## config.mk

```make
export PLATFORM = ihp-sg13g2
export DESIGN_NAME = uart_txrx
export DESIGN_NICKNAME = d
export VERILOG_FILES = /design/src/rtl/uart_txrx.sv
export SDC_FILE = /design/constraint.sdc
export NUM_CORES = 1
export LEC_CHECK = 0
export ABC_AREA = 1
export BUFFER_PORTS_ARGS = -buffer_cell sg13g2_buf_2
export CELL_PAD_IN_SITES_DETAIL_PLACEMENT = 1
export CELL_PAD_IN_SITES_GLOBAL_PLACEMENT = 1
export CORE_AREA = 20 20 142 109
export DETAILED_ROUTE_END_ITERATION = 7
export DIE_AREA = 0 0 162 129
export GPL_ROUTABILITY_DRIVEN = 0
export PLACE_DENSITY_LB_ADDON = 0.1
export SETUP_SLACK_MARGIN = 0.3
export SLEW_MARGIN = 5
export SYNTH_ARGS = -nofsm -noshare
export SYNTH_HDL_FRONTEND = slang
export SYNTH_SLANG_ARGS = --single-unit
```

## constraint.sdc

```tcl
create_clock -name sysclk -period 1 [get_ports sysclk]
set_clock_uncertainty 0.1 [all_clocks]
set_input_delay 0.1 -clock sysclk [delete_from_list [all_inputs] [get_ports sysclk]]
set_output_delay 0.1 -clock sysclk [all_outputs]
set_load 0.01 [all_outputs]
```

## src/rtl/uart_txrx.sv

```systemverilog
`default_nettype none
// +--------------------------------------------------------------------------+
// | uart_txrx : full-duplex 8N1 UART, shared prescaler, 16x RX oversampling    |
// | UART_RX_SYNC_EN : two-flop rxd synchroniser (undefined: single register)  |
// | Revision  : 1.0                                                            |
// +--------------------------------------------------------------------------+
module uart_txrx #(
  parameter int         data_bits                    = 8,
  parameter int         transmitted_bit_counter_bits = 4,
  parameter int         received_bit_counter_bits    = 3,
  parameter int         bit_cell_counter_bits        = 4,
  parameter logic [2:0] br                           = 3'b000
) (
  input  logic                 sysclk,
  input  logic                 rst_n,
  input  logic [data_bits-1:0] DBUS,
  input  logic                 txd_startH,
  output logic                 txd,
  output logic                 txd_doneH,
  input  logic                 rxd,
  output logic [data_bits-1:0] RDR,
  output logic                 rxd_readyH
);

  localparam logic [6:0] c_tick_mask = 7'((1 << br) - 1);
  localparam logic [bit_cell_counter_bits-1:0] c_cell_last = '1;
  localparam logic [bit_cell_counter_bits-1:0] c_cell_mid  = c_cell_last >> 1;
  localparam logic [transmitted_bit_counter_bits-1:0] c_tx_last =
    transmitted_bit_counter_bits'(data_bits - 1);
  localparam logic [received_bit_counter_bits-1:0] c_rx_last =
    received_bit_counter_bits'(data_bits - 1);

  typedef enum logic [1:0] {TX_IDLE, TX_START, TX_DATA, TX_STOP} tx_state_t;
  typedef enum logic [2:0] {RX_IDLE, RX_START, RX_DATA, RX_STOP, RX_WAIT_HIGH} rx_state_t;

  logic [6:0] presc_q;
  logic       w_tick;
  logic       w_rx;

  tx_state_t                                tx_state_q, tx_state_d;
  logic [bit_cell_counter_bits-1:0]         tx_cell_q, tx_cell_d;
  logic [transmitted_bit_counter_bits-1:0]  tx_bit_q, tx_bit_d;
  logic [data_bits-1:0]                     tx_sh_q, tx_sh_d;

  rx_state_t                                rx_state_q, rx_state_d;
  logic [bit_cell_counter_bits-1:0]         rx_cell_q, rx_cell_d;
  logic [received_bit_counter_bits-1:0]     rx_bit_q, rx_bit_d;
  logic [data_bits-1:0]                     rx_sh_q, rx_sh_d;
  logic [data_bits-1:0]                     rdr_q, rdr_d;
  logic                                     ready_q, ready_d;

  // With br = 0 the mask is empty, so the tick is permanently asserted.
  assign w_tick = ((presc_q & c_tick_mask) == c_tick_mask);

`ifdef UART_RX_SYNC_EN
  logic rx_meta_q, rx_sync_q;
  always_ff @(posedge sysclk) begin
    if (rst_n) begin
      rx_meta_q <= 1'b1;
      rx_sync_q <= 1'b1;
    end else begin
      rx_meta_q <= rxd;
      rx_sync_q <= rx_meta_q;
    end
  end
  assign w_rx = rx_sync_q;
`else
  logic rx_reg_q;
  always_ff @(posedge sysclk) begin
    if (rst_n) rx_reg_q <= 1'b1;
    else       rx_reg_q <= rxd;
  end
  assign w_rx = rx_reg_q;
`endif

  always_ff @(posedge sysclk) begin
    if (rst_n) begin
      presc_q    <= '0;
      tx_state_q <= TX_IDLE;
      tx_cell_q  <= '0;
      tx_bit_q   <= '0;
      tx_sh_q    <= '0;
      rx_state_q <= RX_IDLE;
      rx_cell_q  <= '0;
      rx_bit_q   <= '0;
      rx_sh_q    <= '0;
      rdr_q      <= '0;
      ready_q    <= 1'b0;
    end else begin
      presc_q    <= presc_q + 7'd1;
      tx_state_q <= tx_state_d;
      tx_cell_q  <= tx_cell_d;
      tx_bit_q   <= tx_bit_d;
      tx_sh_q    <= tx_sh_d;
      rx_state_q <= rx_state_d;
      rx_cell_q  <= rx_cell_d;
      rx_bit_q   <= rx_bit_d;
      rx_sh_q    <= rx_sh_d;
      rdr_q      <= rdr_d;
      ready_q    <= ready_d;
    end
  end

  always_comb begin
    tx_state_d = tx_state_q;
    tx_cell_d  = tx_cell_q;
    tx_bit_d   = tx_bit_q;
    tx_sh_d    = tx_sh_q;
    txd_doneH  = 1'b0;
    txd        = 1'b1;
    case (tx_state_q)
      TX_IDLE: begin
        if (txd_startH) begin
          tx_sh_d    = DBUS;
          tx_cell_d  = '0;
          tx_bit_d   = '0;
          tx_state_d = TX_START;
        end
      end
      TX_START: begin
        txd = 1'b0;
        if (w_tick) begin
          if (tx_cell_q == c_cell_last) begin
            tx_cell_d  = '0;
            tx_state_d = TX_DATA;
          end else begin
            tx_cell_d = tx_cell_q + 1'b1;
          end
        end
      end
      TX_DATA: begin
        txd = tx_sh_q[0];
        if (w_tick) begin
          if (tx_cell_q == c_cell_last) begin
            tx_cell_d = '0;
            tx_sh_d   = tx_sh_q >> 1;
            if (tx_bit_q == c_tx_last) begin
              tx_bit_d   = '0;
              tx_state_d = TX_STOP;
            end else begin
              tx_bit_d = tx_bit_q + 1'b1;
            end
          end else begin
            tx_cell_d = tx_cell_q + 1'b1;
          end
        end
      end
      TX_STOP: begin
        if (w_tick) begin
          if (tx_cell_q == c_cell_last) begin
            txd_doneH = 1'b1;
            tx_cell_d = '0;
            // A held request chains straight into the next start bit.
            if (txd_startH) begin
              tx_sh_d    = DBUS;
              tx_state_d = TX_START;
            end else begin
              tx_state_d = TX_IDLE;
            end
          end else begin
            tx_cell_d = tx_cell_q + 1'b1;
          end
        end
      end
      default: tx_state_d = TX_IDLE;
    endcase
  end

  always_comb begin
    rx_state_d = rx_state_q;
    rx_cell_d  = rx_cell_q;
    rx_bit_d   = rx_bit_q;
    rx_sh_d    = rx_sh_q;
    rdr_d      = rdr_q;
    ready_d    = 1'b0;
    case (rx_state_q)
      RX_IDLE: begin
        if (!w_rx) begin
          rx_cell_d  = '0;
          rx_bit_d   = '0;
          rx_state_d = RX_START;
        end
      end
      RX_START: begin
        if (w_tick) begin
          if (rx_cell_q == c_cell_mid) begin
            rx_cell_d  = '0;
            rx_state_d = w_rx ? RX_IDLE : RX_DATA;
          end else begin
            rx_cell_d = rx_cell_q + 1'b1;
          end
        end
      end
      RX_DATA: begin
        if (w_tick) begin
          if (rx_cell_q == c_cell_last) begin
            rx_cell_d = '0;
            rx_sh_d   = {w_rx, rx_sh_q[data_bits-1:1]};
            if (rx_bit_q == c_rx_last) begin
              rx_bit_d   = '0;
              rx_state_d = RX_STOP;
            end else begin
              rx_bit_d = rx_bit_q + 1'b1;
            end
          end else begin
            rx_cell_d = rx_cell_q + 1'b1;
          end
        end
      end
      RX_STOP: begin
        if (w_tick) begin
          if (rx_cell_q == c_cell_last) begin
            rx_cell_d = '0;
            if (w_rx) begin
              rdr_d      = rx_sh_q;
              ready_d    = 1'b1;
              rx_state_d = RX_IDLE;
            end else begin
              rx_state_d = RX_WAIT_HIGH;
            end
          end else begin
            rx_cell_d = rx_cell_q + 1'b1;
          end
        end
      end
      RX_WAIT_HIGH: begin
        if (w_rx) rx_state_d = RX_IDLE;
      end
      default: rx_state_d = RX_IDLE;
    endcase
  end

  assign RDR        = rdr_q;
  assign rxd_readyH = ready_q;

endmodule
`default_nettype wire

```

# Yosys cells after proc, flatten, opt, wreduce, memory -nomap -nowiden
# Cells that the tools add are included.
dict set report totals {
  ff_bits 46
  input_bits 12
  out_inout_bits 11
  wordCells 95
}
dict set report classes {
  n_addsub 4
  n_eq_ne 23
  n_mux 38
  bitwise_logic 2
  reduce_logical 17
}
# operator n
set ops {}
lappend ops {{3-bit two-way mux} 10}
lappend ops {{4-bit two-way mux} 7}
lappend ops {{8-bit two-way mux} 3}
lappend ops {{8-bit case mux with 3 select lines} 1}
lappend ops {{2-bit inequality test (second input constant)} 11}
lappend ops {{4-bit case mux with 2 select lines} 2}
lappend ops {{3-bit case mux with 5 select lines} 1}
lappend ops {{4-bit by 1-bit adder with 4-bit output (second input constant)} 3}
lappend ops {{2-bit two-way mux} 6}
lappend ops {{4-bit case mux with 3 select lines} 1}
lappend ops {{3-bit AND reduction} 4}
lappend ops {{4-bit by 3-bit == test with 1-bit output (second input constant)} 2}
lappend ops {{4-bit == test (second input constant)} 2}
lappend ops {{2-bit case mux with 4 select lines} 1}
lappend ops {{3-bit by 2-bit == test with 1-bit output (second input constant)} 2}
lappend ops {{3-bit == test (second input constant)} 2}
lappend ops {{3-bit case mux with 2 select lines} 1}
lappend ops {{6-bit AND reduction} 1}
lappend ops {{3-bit nonzero test} 2}
lappend ops {{3-bit OR reduction} 2}
lappend ops {{5-bit AND reduction} 1}
lappend ops {{2-bit == test (second input constant)} 2}
lappend ops {{1-bit two-way mux} 4}
lappend ops {{2-bit AND reduction} 2}
lappend ops {{9 further kinds} 11}

# Logic depth before layout (Yosys ltp)
# Gate-level depths: netlist (run 1).
dict set report logic_depth {
  depth_word 4
  mapped_depth 9
  depth_no_buf 9
}

# Worst setup path before layout (run 1)
# Ideal clock, no wire load.
dict set report synth_path {
  kind {register to register}
  startpoint {reg tx_state_q[1]}
  endpoint {reg tx_sh_q[6]}
  setup_time_ps 119
  arrival_time_ps 806
  required_time_ps 781
  slack_ps -25
  path_stages_with_launch 8
  path_buffers 1
  synth_period_minus_slack_ps 1025
  cell_sequence {dfrbpq_1 inv_4 nor2_2 inv_2 a21oi_2 buf_8 nand2_1 nor2b_1}
}
dict set report synth_between {
  elab_chain_cells 3
  word_cells_on_any_way 8
  cone_classes {eq/ne (4); mux (1); reduce/logical (3)}
}
# element line_no
set synth_lines {}
lappend synth_lines {{start: declaration} 40} ;# tx_state_t tx_state_q, tx_state_d;
lappend synth_lines {{start signal: assignment} 91} ;# tx_state_q <= tx_state_d;
lappend synth_lines {{2-bit == test / 2-bit zero test (equally long branches)} 111} ;# case (tx_state_q)
lappend synth_lines {{2-bit inequality test (no line) / 3-bit nonzero test (equally long branches)} -}
lappend synth_lines {{3-bit AND reduction (no line)} -}
lappend synth_lines {{end signal: assignment} 94} ;# tx_sh_q <= tx_sh_d;
lappend synth_lines {{end: declaration} 43} ;# logic [data_bits-1:0] tx_sh_q, tx_sh_d;
# Parallel ways exist; a longest one is shown, timed or not.
# A chain may end at the register's enable or synchronous reset.

# Worst setup path after layout (run 1)
dict set report layout_path {
  startpoint {reg rx_cell_q[3]}
  endpoint {reg rx_bit_q[0]}
}
dict set report layout_between {
  elab_chain_cells 3
}
# element line_no
set layout_lines {}
lappend layout_lines {{start: declaration} 46} ;# logic [bit_cell_counter_bits-1:0] rx_cell_q, rx_cell_d;
lappend layout_lines {{start signal: assignment} 96} ;# rx_cell_q <= rx_cell_d;
lappend layout_lines {{4-bit == test} 196} ;# if (rx_cell_q == c_cell_last) begin
lappend layout_lines {{2-bit inequality test (no line)} -}
lappend layout_lines {{3-bit AND reduction (no line)} -}
lappend layout_lines {{end signal: assignment} 97} ;# rx_bit_q <= rx_bit_d;
lappend layout_lines {{end: declaration} 47} ;# logic [received_bit_counter_bits-1:0] rx_bit_q, rx_bit_d;
# Every way passes these cells.

==> results of run 1 <==
[routing by layer]
metal,GRT usage,vias up,part of all wire
Metal4,0.0009066,4,0.026
Metal5,0,-,0.00084
Metal1,-,1243,-
Metal3,0.09585,36,0.41
Metal2,0.1566,1018,0.56
[power groups by stage]
stage / logic (mW) / clock network, mW / registers [mW]
4_1_cts: 0.867 / 0.857 / 2.68
3_5_place_dp: 0.807 / 0 / 2.71
5_1_grt: 1.20 / 0.918 / 2.69
3_3_place_gp: 0.793 / 0 / 2.71
2_1_floorplan: 0.553 / 0 / 2.71
6_report: 1.10 / 0.819 / 2.68
[cell families (layout without fill, tap and decap cells)]
| logic type | after synthesis | count (layout) |
|---|---|---|
| compound gates | 75 | 75 |
| xor+xnor | 1 | 1 |
| buf+inv | 50 | 177 |
| flops | 46 | 46 |
| other cells | 1 | 46 |
| simple gates | 109 | 109 |
[how the worst max path moves through the flow]
stage	start	end	slack, ns
2_1_floorplan	tx_state_q[1]	tx_sh_q[6]	-0.01
3_3_place_gp	rx_cell_q[1]	RDR[2]	-0.06
3_5_place_dp	rx_cell_q[2]	RDR[5]	-0.13
4_1_cts	rx_cell_q[1]	RDR[5]	-0.14
5_1_grt	rx_cell_q[3]	rx_bit_q[2]	-0.24
6_report	rx_cell_q[3]	rx_bit_q[0]	-0.14
[cell usage in the layout (no fill, tap or decap)]
| master | n |
|---|---|
| nor3_2 | 13 |
| tiehi | 46 |
| nand2_2 | 13 |
| nor2_1 | 11 |
| buf_2 | 33 |
| nand3b_1 | 2 |
| inv_4 | 3 |
| a21o_1 | 1 |
| nor2b_1 | 22 |
| nand2_1 | 20 |
| o21ai_1 | 32 |
| and2_1 | 3 |
| nor2b_2 | 2 |
| a221oi_1 | 2 |
| dlygate4sd3_1 | 3 |
| buf_1 | 74 |
| a21oi_1 | 20 |
| nor3_1 | 1 |
| xor2_1 | 1 |
| nor2_2 | 14 |
| dfrbpq_1 | 31 |
| a21oi_2 | 20 |
| nand3_1 | 6 |
| dfrbpq_2 | 15 |
| nand2b_1 | 2 |
| inv_2 | 6 |
| buf_4 | 12 |
| inv_1 | 33 |
| buf_8 | 13 |
[stage by stage]
stage / worst slack [ns] / cells / TNS (ns)
global route: -0.2428 / 454 / -7.627
CTS: -0.1388 / 441 / -3.370
finish: -0.1438 / 454 / -4.033
floorplan: -0.01125 / 327 / -0.05045
detailed placement: -0.1324 / 400 / -1.729
global placement: -0.05733 / 400 / -0.6686
[worst max-delay path: stages, from the launching register on]
cell	delay [ns]
dfrbpq_1	0.19
inv_1	0.05
nor3_2	0.15
buf_1	0.11
nand2_2	0.09
buf_1	0.10
buf_1	0.07
a21oi_2	0.05
nor2b_1	0.10
[timing repair]
action                                  in CTS  in global routing
resized for setup                           39                 43
pin swaps                                   10                  9
endpoints found under the setup margin      55                 56
endpoints found under the hold margin        3                  2
setup buffers                               22                 13
[registers in the layout, indices dropped and copies added, names as in the netlist]
register / flops
RDR: 8
tx_state_q: 2
rx_state_q: 3
rx_bit_q: 3
tx_cell_q: 4
tx_bit_q: 4
rx_reg_q: 1
tx_sh_q: 8
rx_sh_q: 8
rxd_readyH: 1
rx_cell_q: 4
[cell type report]
type,count,share of cell area
inverters,40,0.03986
repair buffers,121,0.1952
clock inverters,2,0.001771
clock buffers,14,0.02716
flip-flops and latches,46,0.3711
tie cells,46,0.05433
multi-input cells,185,0.3106
==> metrics list, run 1 <==
- Total die area: 20900 um^2
- Compound-cell area share of the yosys netlist: 0.1660
- In this run the cell area measured after placement is 5244 um^2.
* Setup slack of the worst register-to-register path: -0.14 ns
- The most used flip-flop cell after synthesis is dfrbpq_1.
* Ranking of synthesized cells by area: dfrbpq_1 53%, a21oi_1 8.1%, o21ai_1 6.8%
- Placeable core region: 10100 um^2
* Pwr Total: 4.601 mW
- Length of routed Metal4 wiring: 250 um
- Worst path setup slack after routing: -0.1438 ns
* Share of total power in combinational logic: 0.239
- Of the cells placed in the final design, the portion with a size suffix greater than 1 is 0.3172.
- Worst Hold Slack: 0.01793 ns
- Setup violations remaining at the end of the flow were counted as 45.
- In the routed layout, each cell is associated on average with a via count of 5.068.
- Initial cell density of the core: 0.4211
- Post-route core utilization: 0.6085
- The path with the worst hold slack has its endpoint at tx_bit_q[3].
- Final global-route overflow total: 0
- The clock net in this run drives a total of 46 sinks.
- Of the total power, the share spent switching nets is 0.2435.
* Row count: 22
* Pin count of the biggest net entering global routing: 9
* Highest ir drop seen on vdd: 12090 uV
* Input/output buffers: 22
* RSZ-0062 raised after global routing: true
- Counting the fill cells in the layout gives 711.
* Measured slew at the worst slew-check pin: 0.2186 ns
- The tightest min-delay check is of the in -> reg type.
* Xor/xnor cell area share of the yosys netlist: 0.003413
- WL/cell: 20.88 um
- Of the post-synthesis cell area, the part taken by muxes is 0.
- Across the whole layout, storage elements account for 2281 um^2.
* Area overhead of the layout relative to synthesis: 44.50%
- The number of cells on the worst reg-to-reg path is 8.
* Top cells by count, synth: 46 x dfrbpq_1, 38 x a21oi_1, 37 x inv_1
- Peak Freq: 874.3 MHz
* Violations in the final reports: negative setup slack
* First-pass detailed-route iteration total: 4
- STA puts the critical path data arrival time at 1.15 ns.
- The total count of max-transition violations in the final report came to 0.
- Headroom to the max-slew limit came out at 0.9128.
* Drt initial violations: 103
* Result of the run: finished with violations
- The clock passes through at most 2 buffers.
- Clk network pwr share: 0.178
- The tree is rooted in a buf_4.
- Number of instances in the synthesized netlist: 282
- Count of yosys warnings during synthesis: 1
* CTS hold repair buffers: 3
- In the routed design, unresolved DRC markers number 0.
* Metal3 Routed Length: 3913 um
- The detail route stage leaves a number of antenna-violating nets equal to 0.
* Worst-skew pair later-pin latency: 0.23 ns
- Lkg Pwr: 230.8 nW
* Max-fanout violation count: 0
- The worst register-to-register path begins at rx_cell_q[3].
- Net switching power of the design: 1.120 mW
- The final layout contains routed wiring with a total length of 9478 um.
- The critical path is of the reg -> reg type.
- CP Capture Type: flip-flop
* Final period utilization: 1.144
- Yosys top cell by area: dfrbpq_1
* Ratio of total power to cell area: 748.8 nW/um^2
- The mapped netlist covers 4253 um^2.
- Metal2 layer wirelength in the final routing: 5305 um
- The netlist uses 26 different library cells.
- Summed area of non-filler cells in the final layout: 6145 um^2
* Critical path peak fanout: 4
* Flop and latch count out of synthesis: 46
- Counting instances, the worst hold path has a depth of 3.
- Internal power comes to 3.481 mW.
* Via count: 2301
* Count leader, synth: dfrbpq_1
- Post-Syn Area per Cell: 15.08 um^2
* GRT Overall Usage: 0.06123
- STA puts the critical path data required time at 1.01 ns.
- Number of well taps: 0
- The wire-length estimate of the detail-placed layout is 6412 um.
- The worst setup path is launched from a flip-flop.
* Vias in the first global route: 2429
- Simple-Gate Fraction of Synth Area: 0.2189
- Final net count: 461
- The die is 162 um wide.
- The first global-routing pass estimated 14460 um of wire.
* Reg2Reg Capture Point: rx_bit_q[0]
* Total clock buffers created by CTS: 9
- CTS tree: built
- Max-capacitance violation count: 0
- For this run, the register share of the synthesized area comes to 0.5299.
* Number of antenna violations at the first check in global routing: 0
- In this run the count of I/O pins placed on the die edge is 23.
- After synthesis, the largest family of logic cells by area is simple AND/OR/NAND/NOR gates.
- In this run the vertical extent of the chip is 129 um.
- Summing all multi-input logic gate instances after layout gives 1909 um^2.
- Final hold violations: 0
* Minimum period implied by the final worst setup slack: 1.144 ns
- The worst hold path begins at rst_n.
- Clock H-tree levels: 3
* Seq pwr share: 0.583
* ANT cells: 0
* Top cell type's share of synthesized area: 0.5299
* Clock transition at the register clock pins on the worst setup and hold paths after CTS: 0.05 ns
Note: power is estimated with default switching activity, not from simulation.
==> run 2: changes to the inputs <==
==> constraint.sdc (replaced) <==
create_clock -name sysclk -period 1 [get_ports sysclk]
set_clock_uncertainty 0.1 [all_clocks]
set_input_delay 0.1 -clock sysclk [delete_from_list [all_inputs] [get_ports sysclk]]
set_output_delay 0.1 -clock sysclk [all_outputs]
set_load 0.1 [all_outputs]
==> run 2 against run 1 <==
Against the previous run:
- the run still ends with negative setup slack unresolved
- global-route usage grew 0.66 points
- routed wire length up 27%
- sequential cell count did not move
- maximum frequency is 7.9% lower
- clock-buffer cell count unchanged
- largest cell class unchanged
- highest routed layer unchanged
==> metrics list, run 2 (synthesized netlist as in run 1, its figures left out) <==
- The overall fraction of global-route tracks in use came to 0.06785 (+0.006616).
- Total die area: 20900 um^2 (unchanged)
- The worst-case register-to-register setup slack came to -0.24 ns (-0.10 ns).
- Via density per instance: 5.456 (+7.7%)
* Worst path setup slack after routing: -0.2422 ns (-0.09841 ns)
- Normalized max-slew margin: 0.8939 (-0.01888)
* Post-detailed-route DRC marker count: 0 (unchanged)
* Total wire length: 12020 um (+27%)
- Metal3 Routed Length: 4494 um (+15%)
- The largest fanout of any net on the critical path came to 3 (-1).
* Highest ir drop seen on vdd: 11200 uV (-7.4%)
- The total negative slack for setup checks came to -7.814 ns (-3.781 ns).
* Final global-route overflow total: 0 (unchanged)
* Final hold violations: 0 (unchanged)
- The non-filler instance count after layout was 467 (+2.9%).
- Share of layout cells above drive strength 1: 0.3405 (+0.02329)
* Violations in the final reports: negative setup slack
- The maximum number of pins on one net before global-route repair came to 9 (unchanged).
* Height of the chip: 129 um (unchanged)
- Switching fraction of total power: 0.2617 (+0.01827)
* Net switching power of the design: 1.251 mW (+12%)
* Commonest non-fill, non-tap cells in the layout: 84 x buf_1, 46 x tiehi, 33 x inv_1
- The wire length per cell came to 25.75 um (+23%).
- Worst-skew pair later-pin latency: 0.24 ns (about the same)
- The power after layout was 4.781 mW (+3.9%).
- The most critical setup path has its startpoint at rx_cell_q[0].
- Number of antenna violations at the first check in global routing: 0 (unchanged)
- Area overhead of the layout relative to synthesis: 57.51%
- CP Capture Type: flip-flop
- The via count of the first global-routing pass was 2457 (+1.2%).
* Ratio of total power to cell area: 713.7 nW/um^2 (-4.7%)
* Antenna Nets Post-Route: 0 (unchanged)
- The max-fanout violation count is 0 (unchanged).
* CTS tree: built
* Metal2 layer wirelength in the final routing: 7164 um (+35%)
- Row count: 22 (unchanged)
- Startpoint kind of the worst setup timing path: flip-flop
- Total clock buffers created by CTS: 9 (unchanged)
- Final net count: 474 (+2.8%)
* # placed instances: 400 (unchanged)
- The largest stage delay on the critical path was 0.21 ns (+0.02 ns).
- Placeable core region: 10100 um^2 (unchanged)
- Number of well taps: 0 (unchanged)
- CP Class: reg -> reg
* ANT cells: 0 (unchanged)
* Worst path slowest cell: dfrbpq_2
* Seq pwr share: 0.562 (-0.021)
- The number of buffers between clock root and the deepest sink is 2 (unchanged).
- Length of routed Metal4 wiring: 349 um (+40%)
- Number of endpoints failing setup at the final stage: 45 (unchanged)
* Design internal power: 3.530 mW (+1.4%)
- The library cell used most frequently in the layout, excluding fill and tap cells, is buf_1.
- Minimum period implied by the final worst setup slack: 1.242 ns (+0.09841 ns)
- Share of total power in combinational logic: 0.257 (+0.018)
- The signal on the critical path passes through nand2_2 -> nor3_2 -> buf_1 -> nand2_2 -> buf_2 -> buf_2 -> o21ai_1 -> a21oi_1.
- Number of top-level pins: 23 (unchanged)
* Lkg Pwr: 208.2 nW (-9.8%)
- Final period utilization: 1.242 (+0.09841)
- The total of buffers placed on input and output ports was 22 (unchanged).
- The cell sitting at the root of the clock tree is a buf_4.
* Initial cell density of the core: 0.4211 (unchanged)
- The total of max-cap violations was 0 (unchanged).
* Via count: 2548 (+11%)
- Highest signal layer in the routed design: Metal5
- The post-CTS clock slew at the launch and capture registers of the worst setup and hold paths is 0.06 ns (about the same).
* Result of the run: finished with violations
- The total count of max-transition violations in the final report came to 0 (unchanged).
- Clk network pwr share: 0.181 (+0.003)
- Measured slew at the worst slew-check pin: 0.2660 ns (+0.04735 ns)
* Global-route wire length before repair: 15750 um (+9.0%)
* Worst R2R Start: rx_cell_q[0]
* Arrival time worst endpoint: 1.26 ns (+0.11 ns)
- Peak Freq: 805.0 MHz (-7.9%)
* CTS sink cnt: 46 (unchanged)
- The min-delay analysis places its worst path in the category in -> reg.
* Drt initial violations: 103 (unchanged)
- In this run the most critical hold path is launched from DBUS[7].
- First-pass detailed-route iteration total: 4 (unchanged)
- RSZ-0062 raised after global routing: true
* Post-DP HPWL: 6614 um (+3.2%)
- The horizontal die dimension is 162 um (unchanged).
- Required time worst endpoint: 1.02 ns (about the same)
- Clock H-tree levels: 3 (unchanged)
run 2: cell types whose count changed in the layout (fill, tap and decap cells not counted), sizes merged:
cell / before / now
buf: 132 / 146
dlygate4sd3: 3 / 2
run 2: worst max-delay path: cells and delay by family, from the launching register on:
kind	cells	cell delay [ns]
and+or+nand+nor	3	0.33
buffers and inverters	3	0.31
DFF	1	0.21
AOI/OAI and AO/OA	2	0.16
run 2: power groups by stage:
stage,clock network [mW],registers (mW),logic [mW]
final,0.866,2.69,1.23
after global routing,0.946,2.69,1.32
after CTS,0.845,2.68,1.05
after detailed placement,0,2.72,0.916
after global placement,0,2.71,0.875
after floorplan,0,2.71,0.621
run 2: layout make-up:
cell class                      count  area, um^2
Sequential cell                    46        2288
Clock buffer                       14       166.9
Tie cell                           46       333.8
Fill cell                         681        3400
Timing Repair Buffer              134        1716
Clock inverter                      2       10.89
Multi-Input combinational cell    185        1938
Inverter                           40       244.9
run 2: worst paths after layout:
path / end / depth (start not counted)
max: rx_sh_q[7] / 8
min: tx_sh_q[7] / 5
max reg2reg: rx_sh_q[7] / 8
min reg2reg: rx_bit_q[2] / 2
run 2: per-layer routing:
metal   vias up  global-route usage
Metal5        -                   0
Metal1     1277                   -
Metal4        4                   0
Metal3       63             0.09970
Metal2     1204              0.1834
run 2: stage by stage:
step	area, um^2	utilization	setup WS (ns)	hold WS, ns
after floorplan	4768	-	-0.3797	0.09675
after global placement	5403	0.5350	-0.04041	0.1648
after detailed placement	5403	0.5350	-0.1068	0.1665
after CTS	6314	0.6252	-0.2290	-0.003564
after global routing	6699	0.6633	-0.2918	0.04880
final	6699	0.6633	-0.2422	0.04938
run 2: what timing repair did:
item / in CTS / in global routing
hold endpoints to repair: 4 / 0
hold buffers: 2 / 0
setup endpoints to repair: 56 / 56
pin swaps: 17 / 20
setup buffers: 24 / 25
resized for setup: 77 / 32
==> run 3: changes to the inputs <==
--- a/config.mk
+++ b/config.mk
@@ -14,7 +14,6 @@
 export DIE_AREA = 0 0 162 129
 export GPL_ROUTABILITY_DRIVEN = 0
 export PLACE_DENSITY_LB_ADDON = 0.1
-export SETUP_SLACK_MARGIN = 0.3
 export SLEW_MARGIN = 5
 export SYNTH_ARGS = -nofsm -noshare
 export SYNTH_HDL_FRONTEND = slang
==> run 3 against run 2 <==
Against the previous run:
- the run still ends with negative setup slack unresolved
- core utilization shrank 4.6 points
- global-route usage is essentially flat
- sequential share of layout area is 2.2 points higher
- die area unchanged
- largest cell class unchanged
- routed wire length fell by 12%
- critical path depth did not move
- final cell count fell by 0.43%
- setup slack lost 0.018 ns
- power increased by 0.20%
- clock power down 2.5%
- sequential power about the same
- combinational power barely moved
==> metrics list, run 3 (synthesized netlist as in run 1, its figures left out) <==
- Length of routed Metal4 wiring: 457 um (+31%)
- Input/output buffers: 22 (unchanged)
- Area overhead of the layout relative to synthesis: 46.50%
- Peak Freq: 793.2 MHz (-1.5%)
* Row count: 22 (unchanged)
- The area of the core is 10100 um^2 (unchanged).
- The wire length per cell came to 22.85 um (-11%).
- Finished Layout Cells: 465 (-0.43%)
- Vias in the first global route: 2469 (+0.49%)
- The CTS H-tree depth is 3 (unchanged).
- Post-detailed-route DRC marker count: 0 (unchanged)
* Post-place setup slack: -0.1545 ns (-0.04770 ns)
- Normalized max-slew margin: 0.9134 (+0.01952)
* Final global-route overflow total: 0 (unchanged)
* Path class of the lowest-slack min-delay path: in -> reg
- Setup repair after global routing could not meet its margin everywhere.
- Total die area: 20900 um^2 (unchanged)
- Post-detailed-placement cell area: 5302 um^2 (-1.9%)
* Drt initial violations: 104 (+0.97%)
- The max-fanout violation count came to 0 (unchanged).
- The time the final worst path needs with I/O delays and setup is 1.261 ns (+0.01847 ns).
- The final worst-path cycle share is 1.261 (+0.01847).
- GRT Overall Usage: 0.06775 (-0.00009658)
* Pwr Total: 4.790 mW (+0.20%)
- The remaining antenna violation count after routing came to 0 (unchanged).
- Violations in the final reports: negative setup slack
* Post-DP HPWL: 6312 um (-4.6%)
* Master cell of the clock root buffer: buf_4
* First-pass detailed-route iteration total: 4 (unchanged)
- Required time worst endpoint: 1.02 ns (about the same)
- The largest individual stage delay along the critical path comes from the cell dfrbpq_2.
- Pin count of the biggest net entering global routing: 9 (unchanged)
* Commonest non-fill, non-tap cells in the layout: 80 x buf_1, 46 x tiehi, 38 x dfrbpq_1
- Number of endpoints failing setup at the final stage: 43 (-4.4%)
* Result of the run: finished with violations
* Count of pins over their slew limit: 0 (unchanged)
* CTS max path bufs: 2 (unchanged)
- The tightest hold margin came to 0.07273 ns (+0.02335 ns).
- The worst setup path is captured at a flip-flop.
- Total clock buffers created by CTS: 9 (unchanged)
- Final net count: 472 (-0.42%)
- ANT cells: 0 (unchanged)
- Height of the chip: 129 um (unchanged)
- The wire length on Metal3 is 4131 um (-8.1%).
- The clock latency on the worst-skew pair is 0.24 ns (about the same).
* Arrival time worst endpoint: 1.28 ns (+0.02 ns)
* Via density per instance: 5.056 (-7.3%)
- The TritonCTS sink count came to 46 (unchanged).
* Initial cell density of the core: 0.4211 (unchanged)
* Via count: 2351 (-7.7%)
- Most frequent standard cell in the layout excluding fill and tap cells: buf_1
* Clock transition at the register clock pins on the worst setup and hold paths after CTS: 0.05 ns (about the same)
- The proportion of layout cells with a drive suffix above 1 is 0.2731 (-0.06735).
- The total of max-cap violations was 0 (unchanged).
* Floorplan die width: 162 um (unchanged)
- The power per cell area is 768.9 nW/um^2 (+7.7%).
- TritonCTS built the clock tree.
- The placed instance count was 400 (unchanged).
- Total wire length: 10630 um (-12%)
* Summed area of non-filler cells in the final layout: 6231 um^2 (-7.0%)
* Final hold violations: 0 (unchanged)
* Measured slew at the worst slew-check pin: 0.2170 ns (-0.04893 ns)
* CP Class: reg -> reg
* Setup TNS: -5.269 ns (+2.544 ns)
- The total routed wire length on the Metal2 layer was 6036 um (-16%).
- Number of well taps: 0 (unchanged)
- STA classifies the critical path startpoint as a flip-flop.
- The post-route core utilization is 0.6170 (-0.04635).
- Highest ir drop seen on vdd: 14090 uV (+26%)
- The number of top-level pins is 23 (unchanged).
* Global-route wire length before repair: 15590 um (-1.0%)
* Worst path setup slack after routing: -0.2607 ns (-0.01847 ns)
- The largest fanout of any net on the critical path was 5 (+2).
* CP peak stage delay: 0.19 ns (-0.02 ns)
- List of cells traversed by the critical path: nand2_2 -> nor3_2 -> buf_2 -> nand3b_1 -> buf_4 -> buf_8 -> o21ai_1 -> a21oi_1
* Number of antenna violations at the first check in global routing: 0 (unchanged)
* Lkg Pwr: 223.1 nW (+7.1%)
## run 3: layout make-up
cell class / count / area [um^2]
fillers: 723 / 3868
tie cells: 46 / 333.8
flip-flops and latches: 46 / 2268
inverters: 40 / 239.5
multi-input cells: 185 / 1840
clock inverters: 2 / 10.89
clock buffers: 14 / 166.9
repair buffers: 132 / 1372
## run 3: worst max-delay path: cells and delay by family (launching register included)
family	cells	cell delay (ns)
buffers and inverters	3	0.35
AND/OR/NAND/NOR	3	0.30
AO/OA/AOI/OAI	2	0.20
flip-flops	1	0.19
## run 3: final timing paths
path           startpoint  slack, ns     endpoint  cells past startpoint
min reg2reg   tx_bit_q[3]       0.19  tx_bit_q[3]                      1
max reg2reg  rx_cell_q[0]      -0.26       RDR[4]                      8
min               DBUS[4]       0.07   tx_sh_q[4]                      5
max          rx_cell_q[0]      -0.26       RDR[4]                      8
## run 3: what timing repair did
item                                   4_1_cts  5_1_grt
setup buffers                               72       18
hold buffers                                 2        1
pin swaps                                   24       26
gates cloned                                 0        0
resized for setup                           51       33
endpoints found under the hold margin        2        1
setup endpoints to repair                   41       46
## run 3: power by group
part / switching (mW) / total [mW] / internal [mW]
sequential: 0.0632 / 2.69 / 2.62
combinational: 0.729 / 1.26 / 0.533
clock: 0.450 / 0.844 / 0.393
total: 1.24 / 4.79 / 3.55
## run 3: layer usage
metal	up-vias	track usage	part of all wire
Metal1	1267	-	-
Metal2	1033	0.1782	0.57
Metal3	51	0.1027	0.39
Metal4	0	0.0006800	0.043
Metal5	-	0	0
